--- config.mk ---
export PLATFORM = asap7
export DESIGN_NAME = ase_fifo_v2
export DESIGN_NICKNAME = d
export VERILOG_FILES = /design/src/rtl/ase_fifo_pkg.sv /design/src/rtl/ase_fifo_ram.sv /design/src/rtl/ase_fifo_v2.sv
export SDC_FILE = /design/constraint.sdc
export NUM_CORES = 1
export LEC_CHECK = 0
export BUFFER_PORTS_ARGS = -buffer_cell BUFx2_ASAP7_75t_R
export CORE_ASPECT_RATIO = 1.5
export CORE_MARGIN = 1.2
export CORE_UTILIZATION = 39
export CORNER = WC
export CTS_BUF_LIST = BUFx8_ASAP7_75t_R BUFx16f_ASAP7_75t_R
export CTS_CLUSTER_DIAMETER = 20
export DETAILED_ROUTE_END_ITERATION = 16
export PLACE_DENSITY = 0.65
export SLEW_MARGIN = 20
export SYNTH_ARGS = -nofsm -noshare
export SYNTH_HDL_FRONTEND = slang
export SYNTH_HIERARCHICAL = 1
export SYNTH_MINIMUM_KEEP_SIZE = 0
export SYNTH_SLANG_ARGS = --single-unit
--- constraint.sdc ---
# times in ps, capacitances in fF
create_clock -name clk -period 915 [get_ports clk]
set_clock_uncertainty 20 [all_clocks]
set_input_delay 183 -clock clk [delete_from_list [all_inputs] [get_ports clk]]
set_output_delay 183 -clock clk [all_outputs]
set_load 1 [all_outputs]
--- src/rtl/ase_fifo_pkg.sv ---
// Shared types and helpers for the ASE channel-model FIFO.
// Error-bit positions in err_sticky are fixed here so the top and its users agree.
package ase_fifo_pkg;

  typedef enum logic {FIFO_REGISTERED, FIFO_FWFT} fifo_mode_e;

  localparam int ERR_OVF = 1;
  localparam int ERR_UNF = 0;

  function automatic int fifo_depth(input int base2);
    return 1 << base2;
  endfunction

  function automatic int fifo_ptr_w(input int base2);
    return base2 + 1;
  endfunction

endpackage

--- src/rtl/ase_fifo_ram.sv ---
// Simple dual-port storage: synchronous write, asynchronous read address.
// Contents are intentionally not reset.
module ase_fifo_ram #(
  parameter int DATA_WIDTH = 64,
  parameter int ADDR_W     = 3
) (
  input  logic                  clk,
  input  logic                  we,
  input  logic [ADDR_W-1:0]     waddr,
  input  logic [DATA_WIDTH-1:0] wdata,
  input  logic [ADDR_W-1:0]     raddr,
  output logic [DATA_WIDTH-1:0] rdata
);

  logic [DATA_WIDTH-1:0] mem [2**ADDR_W];

  always_ff @(posedge clk) begin
    if (we) mem[waddr] <= wdata;
  end

  assign rdata = mem[raddr];

endmodule

--- src/rtl/ase_fifo_v2.sv ---
// Parametrised FIFO with wrap-bit pointers, registered or first-word-fall-through read,
// almost-full/empty flags, overflow/underflow pulses and sticky error bits.
module ase_fifo_v2
  import ase_fifo_pkg::*;
#(
  parameter int DATA_WIDTH      = 64,
  parameter int DEPTH_BASE2     = 3,
  parameter int ALMFULL_THRESH  = 5,
  parameter int ALMEMPTY_THRESH = 1,
  parameter int FWFT            = 0
) (
  input  logic                   clk,
  input  logic                   rst,
  input  logic                   wr_en,
  input  logic [DATA_WIDTH-1:0]  data_in,
  input  logic                   rd_en,
  input  logic                   err_clr,
  output logic [DATA_WIDTH-1:0]  data_out,
  output logic                   data_out_v,
  output logic                   full,
  output logic                   empty,
  output logic                   alm_full,
  output logic                   alm_empty,
  output logic [DEPTH_BASE2:0]   count,
  output logic                   overflow,
  output logic                   underflow,
  output logic [1:0]             err_sticky
);

  localparam int FIFO_DEPTH = fifo_depth(DEPTH_BASE2);
  localparam int PW         = fifo_ptr_w(DEPTH_BASE2);
  localparam fifo_mode_e MODE = (FWFT != 0) ? FIFO_FWFT : FIFO_REGISTERED;
  localparam logic [PW-1:0] AF_TH = PW'(ALMFULL_THRESH);
  localparam logic [PW-1:0] AE_TH = PW'(ALMEMPTY_THRESH);

  if (DEPTH_BASE2 < 1 || DEPTH_BASE2 > 12) begin : g_bad_depth
    $error("ase_fifo_v2: DEPTH_BASE2=%0d outside 1..12", DEPTH_BASE2);
  end
  if (ALMFULL_THRESH < 1 || ALMFULL_THRESH > FIFO_DEPTH) begin : g_bad_af
    $error("ase_fifo_v2: ALMFULL_THRESH=%0d outside 1..%0d", ALMFULL_THRESH, FIFO_DEPTH);
  end
  if (ALMEMPTY_THRESH < 0 || ALMEMPTY_THRESH > FIFO_DEPTH - 1) begin : g_bad_ae
    $error("ase_fifo_v2: ALMEMPTY_THRESH=%0d outside 0..%0d", ALMEMPTY_THRESH, FIFO_DEPTH - 1);
  end

  logic [PW-1:0]         wr_ptr_q, wr_ptr_d, rd_ptr_q, rd_ptr_d, count_q, count_d;
  logic                  ovf_q, ovf_d, unf_q, unf_d, dv_q, dv_d;
  logic [1:0]            err_q, err_d;
  logic [DATA_WIDTH-1:0] dout_q, dout_d, ram_rdata;
  logic                  empty_w, full_w, wr_acc, rd_acc;

  assign empty_w = (wr_ptr_q == rd_ptr_q);
  assign full_w  = (wr_ptr_q[PW-2:0] == rd_ptr_q[PW-2:0]) && (wr_ptr_q[PW-1] != rd_ptr_q[PW-1]);

  always_comb begin
    // A pop frees the slot this edge, so a write at full is still accepted.
    rd_acc   = rd_en & ~empty_w;
    wr_acc   = wr_en & (~full_w | rd_acc);
    wr_ptr_d = wr_ptr_q + PW'(wr_acc);
    rd_ptr_d = rd_ptr_q + PW'(rd_acc);
    count_d  = wr_ptr_d - rd_ptr_d;
    ovf_d    = wr_en & ~wr_acc;
    unf_d    = rd_en & ~rd_acc;
    err_d    = err_q;
    if (ovf_d) err_d[ERR_OVF] = 1'b1;
    if (unf_d) err_d[ERR_UNF] = 1'b1;
    if (err_clr) err_d = '0;
    dout_d   = rd_acc ? ram_rdata : dout_q;
    dv_d     = rd_acc;
  end

  always_ff @(posedge clk or posedge rst) begin
    if (rst) begin
      wr_ptr_q <= '0;
      rd_ptr_q <= '0;
      count_q  <= '0;
      ovf_q    <= 1'b0;
      unf_q    <= 1'b0;
      err_q    <= '0;
      dout_q   <= '0;
      dv_q     <= 1'b0;
    end else begin
      wr_ptr_q <= wr_ptr_d;
      rd_ptr_q <= rd_ptr_d;
      count_q  <= count_d;
      ovf_q    <= ovf_d;
      unf_q    <= unf_d;
      err_q    <= err_d;
      dout_q   <= dout_d;
      dv_q     <= dv_d;
    end
  end

  ase_fifo_ram #(
    .DATA_WIDTH (DATA_WIDTH),
    .ADDR_W     (DEPTH_BASE2)
  ) u_ram (
    .clk   (clk),
    .we    (wr_acc),
    .waddr (wr_ptr_q[PW-2:0]),
    .wdata (data_in),
    .raddr (rd_ptr_q[PW-2:0]),
    .rdata (ram_rdata)
  );

  // FWFT output is masked while empty so reset leaves data_out at zero.
  if (MODE == FIFO_FWFT) begin : g_fwft
    assign data_out   = empty_w ? '0 : ram_rdata;
    assign data_out_v = ~empty_w;
  end else begin : g_reg
    assign data_out   = dout_q;
    assign data_out_v = dv_q;
  end

  assign full       = full_w;
  assign empty      = empty_w;
  assign alm_full   = (count_q >= AF_TH);
  assign alm_empty  = (count_q <= AE_TH);
  assign count      = count_q;
  assign overflow   = ovf_q;
  assign underflow  = unf_q;
  assign err_sticky = err_q;

endmodule

==> summary.md, run 1 <==
| Metric | Value |
|---|---|
| Worst setup EP type | `output pin` |
| Buffers on Ports | `145` |
| # setup viols final | `0` |
| Area of the mapped netlist | `385 um^2` |
| Worst slew pin tran | `268 ps` |
| P_leak | `4200 nW` |
| Pre-antenna DRT Iters | `4` |
| Syn Area/Cell | `0.131 um^2` |
| Crit share post-route | `0.894` |
| Fin crit period | `818 ps` |
| Power after layout | `3.23 mW` |
| Top cells by count, synth | `NOR2x1, AO21x1, DFFHQNx1` |
| RSZ-0062 raised after global routing | `false` |
| Diode count | `0` |
| CTS Hold Bufs | `0` |
| Fraction of layout cells with a size suffix above 1 | `0.193` |
| Most frequent CP cell | `BUFx2` |
| R2R Path Start | `wr_ptr_q[2]` |
| Reg2reg path depth | `11` |
| Startpoint types | `register` |
| Starting Density | `0.393` |
| Largest net degree at the start of global routing | `90` |
| Routed via count | `23654` |
| Grt total ovfl | `0` |
| Die X | `28.1 um` |
| Synth top area cells | `DFFHQNx1, NOR2x1, AO21x1` |
| CTS tree | `built` |
| CTS buffer count | `31` |
| Hold_sp | `err_clr` |
| Final WS setup | `96.8 ps` |
| Total GRT Usage | `0.0784` |
| Fin area | `405 um^2` |
| Vert. Die Dim | `40.9 um` |
| Clock root buffer | `BUFx8` |
| Worst vdd ir | `2.74 mV` |
| # DRC | `0` |
| Mapped Cells | `2938` |
| Min-Delay Path Class | `primary input to register` |
| Reg2Reg Setup Slack | `186 ps` |
| Setup TNS | `0 ps` |
| Global-route wire length before repair | `11700 um` |
| Vias per std cell | `6.93` |
| Detailed Route WL | `7680 um` |
| Clock Path Buffers | `3` |
| Maxcap violations | `0` |
| Yosys top cell by area | `DFFHQNx1` |
| # clock sinks | `593` |
| Die area | `1150 um^2` |
| Hold endpoint | `err_sticky[0]` |
| Vias in the first global route | `21412` |
| Clk slew on worst S/H paths | `25 ps` |
| H-tree lvl count | `1` |
| Final Hold Viols | `0` |
| Area Growth Syn to Fin | `4.94%` |
| Crit Path Category | `register to output pin` |
| Crit path required time | `712 ps` |
| Run status | `finished clean` |
| Cts repair resizes | `0` |
| Power Density | `7990 nW/um^2` |
| Pre-CTS setup slack | `175 ps` |
| Ys Warns | `33` |
| Max Freq | `1220 MHz` |
| Slew margin rel. | `0.163` |
| Hold depth | `3` |
| Routability Congestion | `0.542` |
| Core Region | `981 um^2` |
| Routed wire per std cell | `2.25 um` |
| Placed Area | `392 um^2` |
| Hold_ws | `42.1 ps` |
| Filler cells | `4967` |
| R2R Path End | `count[3]` |
| Hpwl dp | `4600 um` |
| Area of the multi-input gates | `167 um^2` |
| Seq/Total Area, Yosys | `0.467` |
| #FFs+latches synth | `593` |
| DR iter-0 viols | `547` |
| Crit path cell chain | `XNOR2x1, AND4x2, BUFx2, BUFx2` |
| Fin nets | `3101` |
| Synth top area share | `0.387` |
| Largest stage delay, worst path | `128 ps` |
| Crit path max-delay cell type | `DFFASRHQNx1` |
| Routed Antenna Nets | `0` |
| Async S/R FF share, synth | `0.137` |
| Final slew viol count | `0` |
| Rows | `142` |
| CP arrival | `615 ps` |
| CP max FO | `35` |
| Clock Latency Late Sink | `152 ps` |
| Setup Fix Bufs, Post-CTS | `0` |
| Synth cell types | `30` |
| Leading cell type by number of instances after synthesis | `NOR2x1` |
| Seq. cell area | `180 um^2` |
| Ys flop type | `DFFHQNx1` |
| Top Ports | `146` |
layer usage:
| layer | part of all wire | up-vias | track usage | routed length, um |
|---|---|---|---|---|
| M3 | 0.47 | 795 | 0.156 | 3590 |
| M2 | 0.43 | 13058 | 0.190 | 3310 |
| M6 | 0 | 0 | 0 | 0 |
| M4 | 0.067 | 122 | 0.0154 | 511 |
| M7 | 0 | - | 0 | 0 |
| M5 | 0.035 | 2 | 0.0207 | 268 |
| M1 | - | 9677 | - | - |
how the worst max path moves through the flow:
stage | from | endpoint
floorplan | wr_ptr_q[2] | count[3]
global placement | rd_en | count[3]
detailed placement | rd_en | count[3]
CTS | rd_ptr_q[1] | empty
global route | rd_ptr_q[1] | empty
finish | rd_ptr_q[1] | empty
per-stage QoR:
stage,cells,util
after global placement,3349,0.399
after detailed placement,3353,0.400
final,3411,0.412
after CTS,3411,0.412
after floorplan,3018,-
after global routing,3411,0.412
layout make-up:
| type | count | area share |
|---|---|---|
| timing repair buffer | 193 | 0.0390 |
| tap | 356 | 0.0257 |
| clock inverter | 22 | 0.00346 |
| tie | 81 | 0.00876 |
| sequential | 593 | 0.445 |
| inverter | 348 | 0.0381 |
| clock buffer | 36 | 0.0264 |
| multi-input combinational | 1782 | 0.414 |
state kept, by name, indices dropped and copies added, names as in the netlist:
register    cells
data_out_v      1
count           4
data_out       64
overflow        1
err_sticky      2
underflow       1
rd_ptr_q        4
wr_ptr_q        4
u_ram/mem     512
worst max-delay path, delay by kind of cell (launching register included):
family | cells | cell delay [ps]
buffers and inverters | 2 | 194
AND/OR/NAND/NOR | 1 | 89
XOR/XNOR | 1 | 48
flip-flops | 1 | 128
report_power, final:
| group | switching, mW | internal, mW | total (mW) | leakage, nW |
|---|---|---|---|---|
| Clock | 0.204 | 0.201 | 0.406 | 250 |
| Combinational | 0.652 | 0.769 | 1.42 | 2180 |
| Sequential | 0.214 | 1.19 | 1.40 | 1770 |
cells in the final DEF, fill, tap and decap left out, drive strengths merged:
cell type  count
NOR2         515
AO21         513
DFFHQN       512
INV          370
NAND2        259
OA211        256
BUF          229
DFFASRHQN     81
TIEHI         81
OA21          66
OR4           66
OR3           65
XNOR2         14
AND4           7
XOR2           6
AND3           5
AND2           4
OR5            2
FA             2
OR2            2
kinds of logic (layout without fill, tap and decap cells):
family                     after synthesis  count (layout)  share of synthesized area
other                                    1              81                   0.000113
adders and majority gates                2               2                    0.00106
DFF                                    593             593                      0.467
xor gates and xnor gates                20              20                    0.00855
and+or+nand+nor                        925             925                      0.213
buffers and inverters                  562             599                     0.0988
AOI/OAI and AO/OA                      835             835                      0.211
(Power assumes the default switching activity.)
==> run 2: changes to the inputs <==
CELL_PAD_IN_SITES_DETAIL_PLACEMENT = 0   (was not set)
CELL_PAD_IN_SITES_GLOBAL_PLACEMENT = 2   (was not set)
PLACE_DENSITY = 0.86   (was 0.65)
==> summary.md, run 2 (synthesis gave the netlist of run 1 again) <==
| Metric | Value |
|---|---|
| Clock Path Buffers | `3 (unchanged)` |
| Fraction of layout cells with a size suffix above 1 | `0.194 (+0.000381)` |
| CP max FO | `30 (-14%)` |
| Crit. Startpoint | `rd_ptr_q[1]` |
| Internal power | `2.16 mW (+0.18%)` |
| Hpwl dp | `4870 um (+5.8%)` |
| Hold depth | `3 (unchanged)` |
| Power Density | `8030 nW/um^2 (+0.49%)` |
| Diode count | `0 (unchanged)` |
| Global-route wire length before repair | `12200 um (+4.7%)` |
| Largest net degree at the start of global routing | `91 (+1.1%)` |
| CTS buffer count | `31 (unchanged)` |
| Fin area | `404 um^2 (about the same)` |
| Crit share post-route | `0.892 (-0.00173)` |
| Fin nets | `3095 (-0.19%)` |
| Worst vdd ir | `2.90 mV (+5.8%)` |
| Commonest non-fill, non-tap cell in the layout | `NOR2x1` |
| Worst setup EP type | `output pin` |
| Routed wire per std cell | `2.38 um (+5.8%)` |
| Grt total ovfl | `0 (unchanged)` |
| Crit path required time | `712 ps (about the same)` |
| Routed Antenna Nets | `0 (unchanged)` |
| Routability Congestion | `0.554 (+2.2%)` |
| Clk slew on worst S/H paths | `26 ps (about the same)` |
| Clock root buffer | `BUFx8` |
| Max reg flops | `512 (unchanged)` |
| Top reg by flops | `u_ram/mem` |
| Slew margin rel. | `0.209 (+0.0458)` |
| CP arrival | `614 ps (-2 ps)` |
| Cts repair resizes | `0 (unchanged)` |
| Setup TNS | `0 ps (unchanged)` |
| Total GRT Usage | `0.0823 (+0.00388)` |
| Die area | `1150 um^2 (unchanged)` |
| RSZ-0062 raised after global routing | `false` |
| Reg2Reg Setup Slack | `145 ps (-41 ps)` |
| Starting Density | `0.393 (unchanged)` |
| # DRC | `0 (unchanged)` |
| Vias per std cell | `7.12 (+2.7%)` |
| Switching portion of total power | `0.333 (+0.00206)` |
| # setup viols final | `0 (unchanged)` |
| Switching pwr | `1.08 mW (+1.1%)` |
| CTS tree | `built` |
| Vert. Die Dim | `40.9 um (unchanged)` |
| Placed Area | `392 um^2 (about the same)` |
| Vias in the first global route | `22157 (+3.5%)` |
| H-tree lvl count | `1 (unchanged)` |
| Worst slew pin tran | `253 ps (-14.6 ps)` |
| Run status | `finished clean` |
| CTS Hold Bufs | `0 (unchanged)` |
| R2R Path Start | `rd_ptr_q[1]` |
| Combinational power share | `0.439 (-0.002)` |
| Clock power frac | `0.128 (+0.002)` |
| Buffers on Ports | `145 (unchanged)` |
| Setup Fix Bufs, Post-CTS | `0 (unchanged)` |
| Detailed Route WL | `8110 um (+5.6%)` |
| Min-Delay Path Class | `primary input to register` |
| P_leak | `4200 nW (about the same)` |
| Startpoint types | `register` |
| Routed via count | `24258 (+2.6%)` |
| Fin crit period | `817 ps (-1.59 ps)` |
| Core Region | `981 um^2 (unchanged)` |
| Hold endpoint | `err_sticky[0]` |
| Reg power frac | `0.433 (about the same)` |
| Hold_sp | `err_clr` |
| Reg2reg path depth | `11 (unchanged)` |
| R2R Path End | `count[3]` |
| # clock sinks | `593 (unchanged)` |
| Final slew viol count | `0 (unchanged)` |
| Max Freq | `1220 MHz (+0.19%)` |
| Die X | `28.1 um (unchanged)` |
| Commonest cells after routing, fill and taps aside | `NOR2x1, AO21x1, DFFHQNx1, INVx1, NAND2x1` |
| Final Hold Viols | `0 (unchanged)` |
| Area Growth Syn to Fin | `4.94% (about the same)` |
| DR iter-0 viols | `532 (-2.7%)` |
| Maxcap violations | `0 (unchanged)` |
| Pre-antenna DRT Iters | `4 (unchanged)` |
| Clock Latency Late Sink | `153 ps (+2 ps)` |
| Rows | `142 (unchanged)` |
| Crit Path Category | `register to output pin` |
| Top Ports | `146 (unchanged)` |
-- run 2: metrics by stage --
stage	std cells	worst slack (ps)	util	total power [mW]	hold WS, ps
floorplan	3018	231	-	2.72	82.9
global placement	3345	151	0.399	2.83	86.0
detailed placement	3347	147	0.400	2.85	85.8
CTS	3405	94.8	0.412	3.26	29.4
global route	3405	76.4	0.412	3.37	30.1
finish	3405	98.4	0.412	3.25	42.2
-- run 2: final cells by class --
type / count / area, um^2
Timing Repair Buffer: 187 / 15.4
Sequential cell: 593 / 180
Fill cell: 4700 / 577
Clock inverter: 20 / 1.41
Tap cell: 356 / 10.4
Tie cell: 81 / 3.54
Inverter: 348 / 15.4
Clock buffer: 38 / 11.0
Multi-Input combinational cell: 1782 / 167
-- run 2: metal layers --
metal | vias to the layer above | global-route usage | part of all wire | wire length (um)
M6 | 0 | 0 | 0 | 0
M4 | 140 | 0.0148 | 0.063 | 514
M7 | - | 0 | 0 | 0
M5 | 0 | 0.0178 | 0.030 | 243
M2 | 13510 | 0.190 | 0.41 | 3320
M1 | 9662 | - | - | -
M3 | 946 | 0.176 | 0.50 | 4030
-- run 2: power groups by stage --
stage	Sequential, mW	Combinational (mW)	Clock (mW)
CTS	1.41	1.43	0.421
detailed placement	1.43	1.42	0
floorplan	1.41	1.31	0
global route	1.43	1.51	0.438
global placement	1.42	1.41	0
finish	1.41	1.43	0.414
-- run 2: worst max path at each step --
stage / endpoint
4_1_cts: empty
6_report: empty
3_5_place_dp: count[3]
2_1_floorplan: count[3]
3_3_place_gp: count[3]
5_1_grt: empty
-- run 2: critical path, cell delays in order (launching register included) --
cell and delay, ps:
DFFASRHQNx1 129, XNOR2x1 50, AND4x2 119, BUFx5 100, BUFx2 50
==> run 3: changes to the inputs <==
SYNTH_HIERARCHICAL = not set   (was 1)
SYNTH_MINIMUM_KEEP_SIZE = not set   (was 0)
==> summary.md, run 3 <==
| Metric | Value |
|---|---|
| Crit path required time | `1013 ps (+301 ps)` |
| Commonest non-fill, non-tap cell in the layout | `NOR2x1` |
| Switching pwr | `1.05 mW (-2.6%)` |
| Routed via count | `24752 (+2.0%)` |
| Total GRT Usage | `0.0824 (+0.0000966)` |
| Die X | `27.9 um (-0.48%)` |
| Synth top area share | `0.391 (+0.00409)` |
| Maxcap violations | `0 (unchanged)` |
| Fin crit period | `751 ps (-65.2 ps)` |
| Min-Delay Path Class | `primary input to register` |
| Max reg flops | `512 (unchanged)` |
| Power after layout | `3.19 mW (-1.8%)` |
| Clock power frac | `0.128 (about the same)` |
| RSZ-0062 raised after global routing | `false` |
| Crit Path Category | `register to register` |
| M2 WL | `3280 um (-1.2%)` |
| Detailed Route WL | `8070 um (-0.51%)` |
| Top Ports | `146 (unchanged)` |
| Final Hold Viols | `0 (unchanged)` |
| # clock sinks | `593 (unchanged)` |
| Worst setup EP type | `register` |
| Fin nets | `3110 (+0.48%)` |
| Routed Antenna Nets | `0 (unchanged)` |
| Seq/Total Area, Yosys | `0.472 (+0.00493)` |
| Rows | `141 (-0.70%)` |
| Run status | `finished clean` |
| P_leak | `4380 nW (+4.2%)` |
| Top cells by count, synth | `NOR2x1, DFFHQNx1, AO21x1` |
| Startpoint types | `register` |
| Synth top area cells | `DFFHQNx1, NOR2x1, AO21x1` |
| Clock Path Buffers | `3 (unchanged)` |
| CP max FO | `13 (-57%)` |
| Synth cell types | `27 (-10%)` |
| M3 WL | `3990 um (-0.97%)` |
| Commonest cells after routing, fill and taps aside | `NOR2x1, DFFHQNx1, AO21x1, INVx1, NAND2x1` |
| Slew margin rel. | `0.218 (+0.00888)` |
| Die area | `1140 um^2 (-0.97%)` |
| Hpwl dp | `5070 um (+4.1%)` |
| CP arrival | `849 ps (+236 ps)` |
| Top reg by flops | `u_ram.mem` |
| Cts repair resizes | `0 (unchanged)` |
| # setup viols final | `0 (unchanged)` |
| Routed wire per std cell | `2.36 um (-0.83%)` |
| Grt total ovfl | `0 (unchanged)` |
| Async S/R FF share, synth | `0.137 (unchanged)` |
| Combinational power share | `0.434 (-0.005)` |
| DR iter-0 viols | `568 (+6.8%)` |
| Largest net degree at the start of global routing | `98 (+7.7%)` |
| Reg power frac | `0.438 (+0.005)` |
| Area Growth Syn to Fin | `7.08%` |
| Diode count | `0 (unchanged)` |
| # DRC | `0 (unchanged)` |
| CTS tree | `built` |
| Setup Fix Bufs, Post-CTS | `0 (unchanged)` |
| Worst slew pin tran | `250 ps (-2.84 ps)` |
| Global-route wire length before repair | `12300 um (+0.52%)` |
| Core Region | `970 um^2 (-1.1%)` |
| Clock Latency Late Sink | `149 ps (-4 ps)` |
| CTS buffer count | `31 (unchanged)` |
| Clk slew on worst S/H paths | `28 ps (+2 ps)` |
| Yosys top cell by area | `DFFHQNx1` |
| #FFs+latches synth | `593 (unchanged)` |
| Worst vdd ir | `2.49 mV (-14%)` |
| Routability Congestion | `0.553 (about the same)` |
| Internal power | `2.13 mW (-1.4%)` |
| Vert. Die Dim | `40.7 um (-0.49%)` |
| Final slew viol count | `0 (unchanged)` |
| Vias per std cell | `7.25 (+1.7%)` |
| Mapped Cells | `2935 (-0.10%)` |
| Power Density | `7810 nW/um^2 (-2.7%)` |
| Crit share post-route | `0.821 (-0.0712)` |
| Pre-antenna DRT Iters | `4 (unchanged)` |
| Leading cell type by number of instances after synthesis | `NOR2x1` |
| Ys Warns | `1 (-97%)` |
| Vias in the first global route | `22464 (+1.4%)` |
| H-tree lvl count | `1 (unchanged)` |
| Setup TNS | `0 ps (unchanged)` |
| Area of the mapped netlist | `381 um^2 (-1.0%)` |
| CTS Hold Bufs | `0 (unchanged)` |
| Buffers on Ports | `145 (unchanged)` |
| Fraction of layout cells with a size suffix above 1 | `0.235 (+0.0416)` |
| Clock root buffer | `BUFx8` |
| Ys flop type | `DFFHQNx1` |
| Max Freq | `1330 MHz (+8.7%)` |
| Syn Area/Cell | `0.130 um^2 (-0.94%)` |
| Switching portion of total power | `0.330 (-0.00267)` |
| Wire length on M4 | `578 um (+12%)` |
| Starting Density | `0.393 (about the same)` |
-- run 3: cell count changes in the layout (fill, tap and decap cells not counted), sizes merged, moves of 2 or more --
cell   previous run  this run
XOR2              6         4
OA21             66         2
AND2              4         6
NOR2            515       518
AO21            513       578
XNOR2            14        12
INV             368       359
BUF             225       248
AND3              5        68
OR3              65         0
OR2               2         0
AND5              0         3
-- run 3: area by class of cell --
class                      count  area [um^2]
clock buffer                  40         11.1
clock inverter                17         1.06
fill                        4689          562
inverter                     342         15.1
multi-input combinational   1782          169
sequential                   593          180
tap                          353         10.3
tie                           81         3.54
timing repair buffer         208         18.8
-- run 3: path summary, 6_finish.rpt --
kind                               endpoint  cells after the start        startpoint  slack [ps]
max                                count[3]                     11       wr_ptr_q[2]         164
min                           err_sticky[0]                      3           err_clr          44
max reg2reg                        count[3]                     11       wr_ptr_q[2]         164
min reg2reg                u_ram.mem[6][29]                      2  u_ram.mem[6][29]          77
max in group asynchronous       data_out[2]                      3               rst         623
min in group asynchronous     err_sticky[0]                      2               rst          64
-- run 3: logic make-up (layout without fill, tap and decap cells) --
| family | count (synthesis) | after routing | share of synthesized area |
|---|---|---|---|
| XOR/XNOR | 16 | 16 | 0.00673 |
| adder cells (fa/ha/maj) | 2 | 2 | 0.00107 |
| AO/OA/AOI/OAI | 837 | 837 | 0.218 |
| flip-flops | 593 | 593 | 0.472 |
| AND/OR/NAND/NOR | 927 | 927 | 0.216 |
| other | 1 | 81 | 0.000115 |
| buffers and inverters | 559 | 607 | 0.0859 |
-- run 3: through the flow --
step                utilization  setup slack, ps  area (um^2)  std cells  hold slack, ps
CTS                       0.418              125          406       3406            38.4
global placement          0.405              143          393       3344            76.0
global route              0.421              154          408       3416            33.9
finish                    0.421              164          408       3416            44.5
floorplan                     -              180          385       3015            74.2
detailed placement        0.406              136          394       3349            76.1
-- run 3: layer usage --
| metal | part of all wire | up-vias | GRT usage |
|---|---|---|---|
| M1 | - | 9705 | - |
| M2 | 0.41 | 13830 | 0.194 |
| M3 | 0.49 | 1067 | 0.175 |
| M4 | 0.072 | 150 | 0.0136 |
| M5 | 0.027 | 0 | 0.0168 |
| M6 | 0 | 0 | 0 |
| M7 | 0 | - | 0 |
-- run 3: power by group through the flow --
stage	combinational, mW	sequential [mW]	clock, mW
finish	1.38	1.40	0.409
global route	1.46	1.42	0.432
CTS	1.37	1.40	0.415
detailed placement	1.36	1.42	0
global placement	1.35	1.41	0
floorplan	1.20	1.39	0
-- run 3: critical path: stages, from the launching register on --
cell	delay (ps)
DFFASRHQNx1	135
XOR2x2	64
OR5x2	122
NAND2x1	50
NAND2x1	30
AND2x2	41
FAx1	36
INVx1	30
FAx1	40
XNOR2x2	65
XNOR2x2	40
XNOR2x2	43
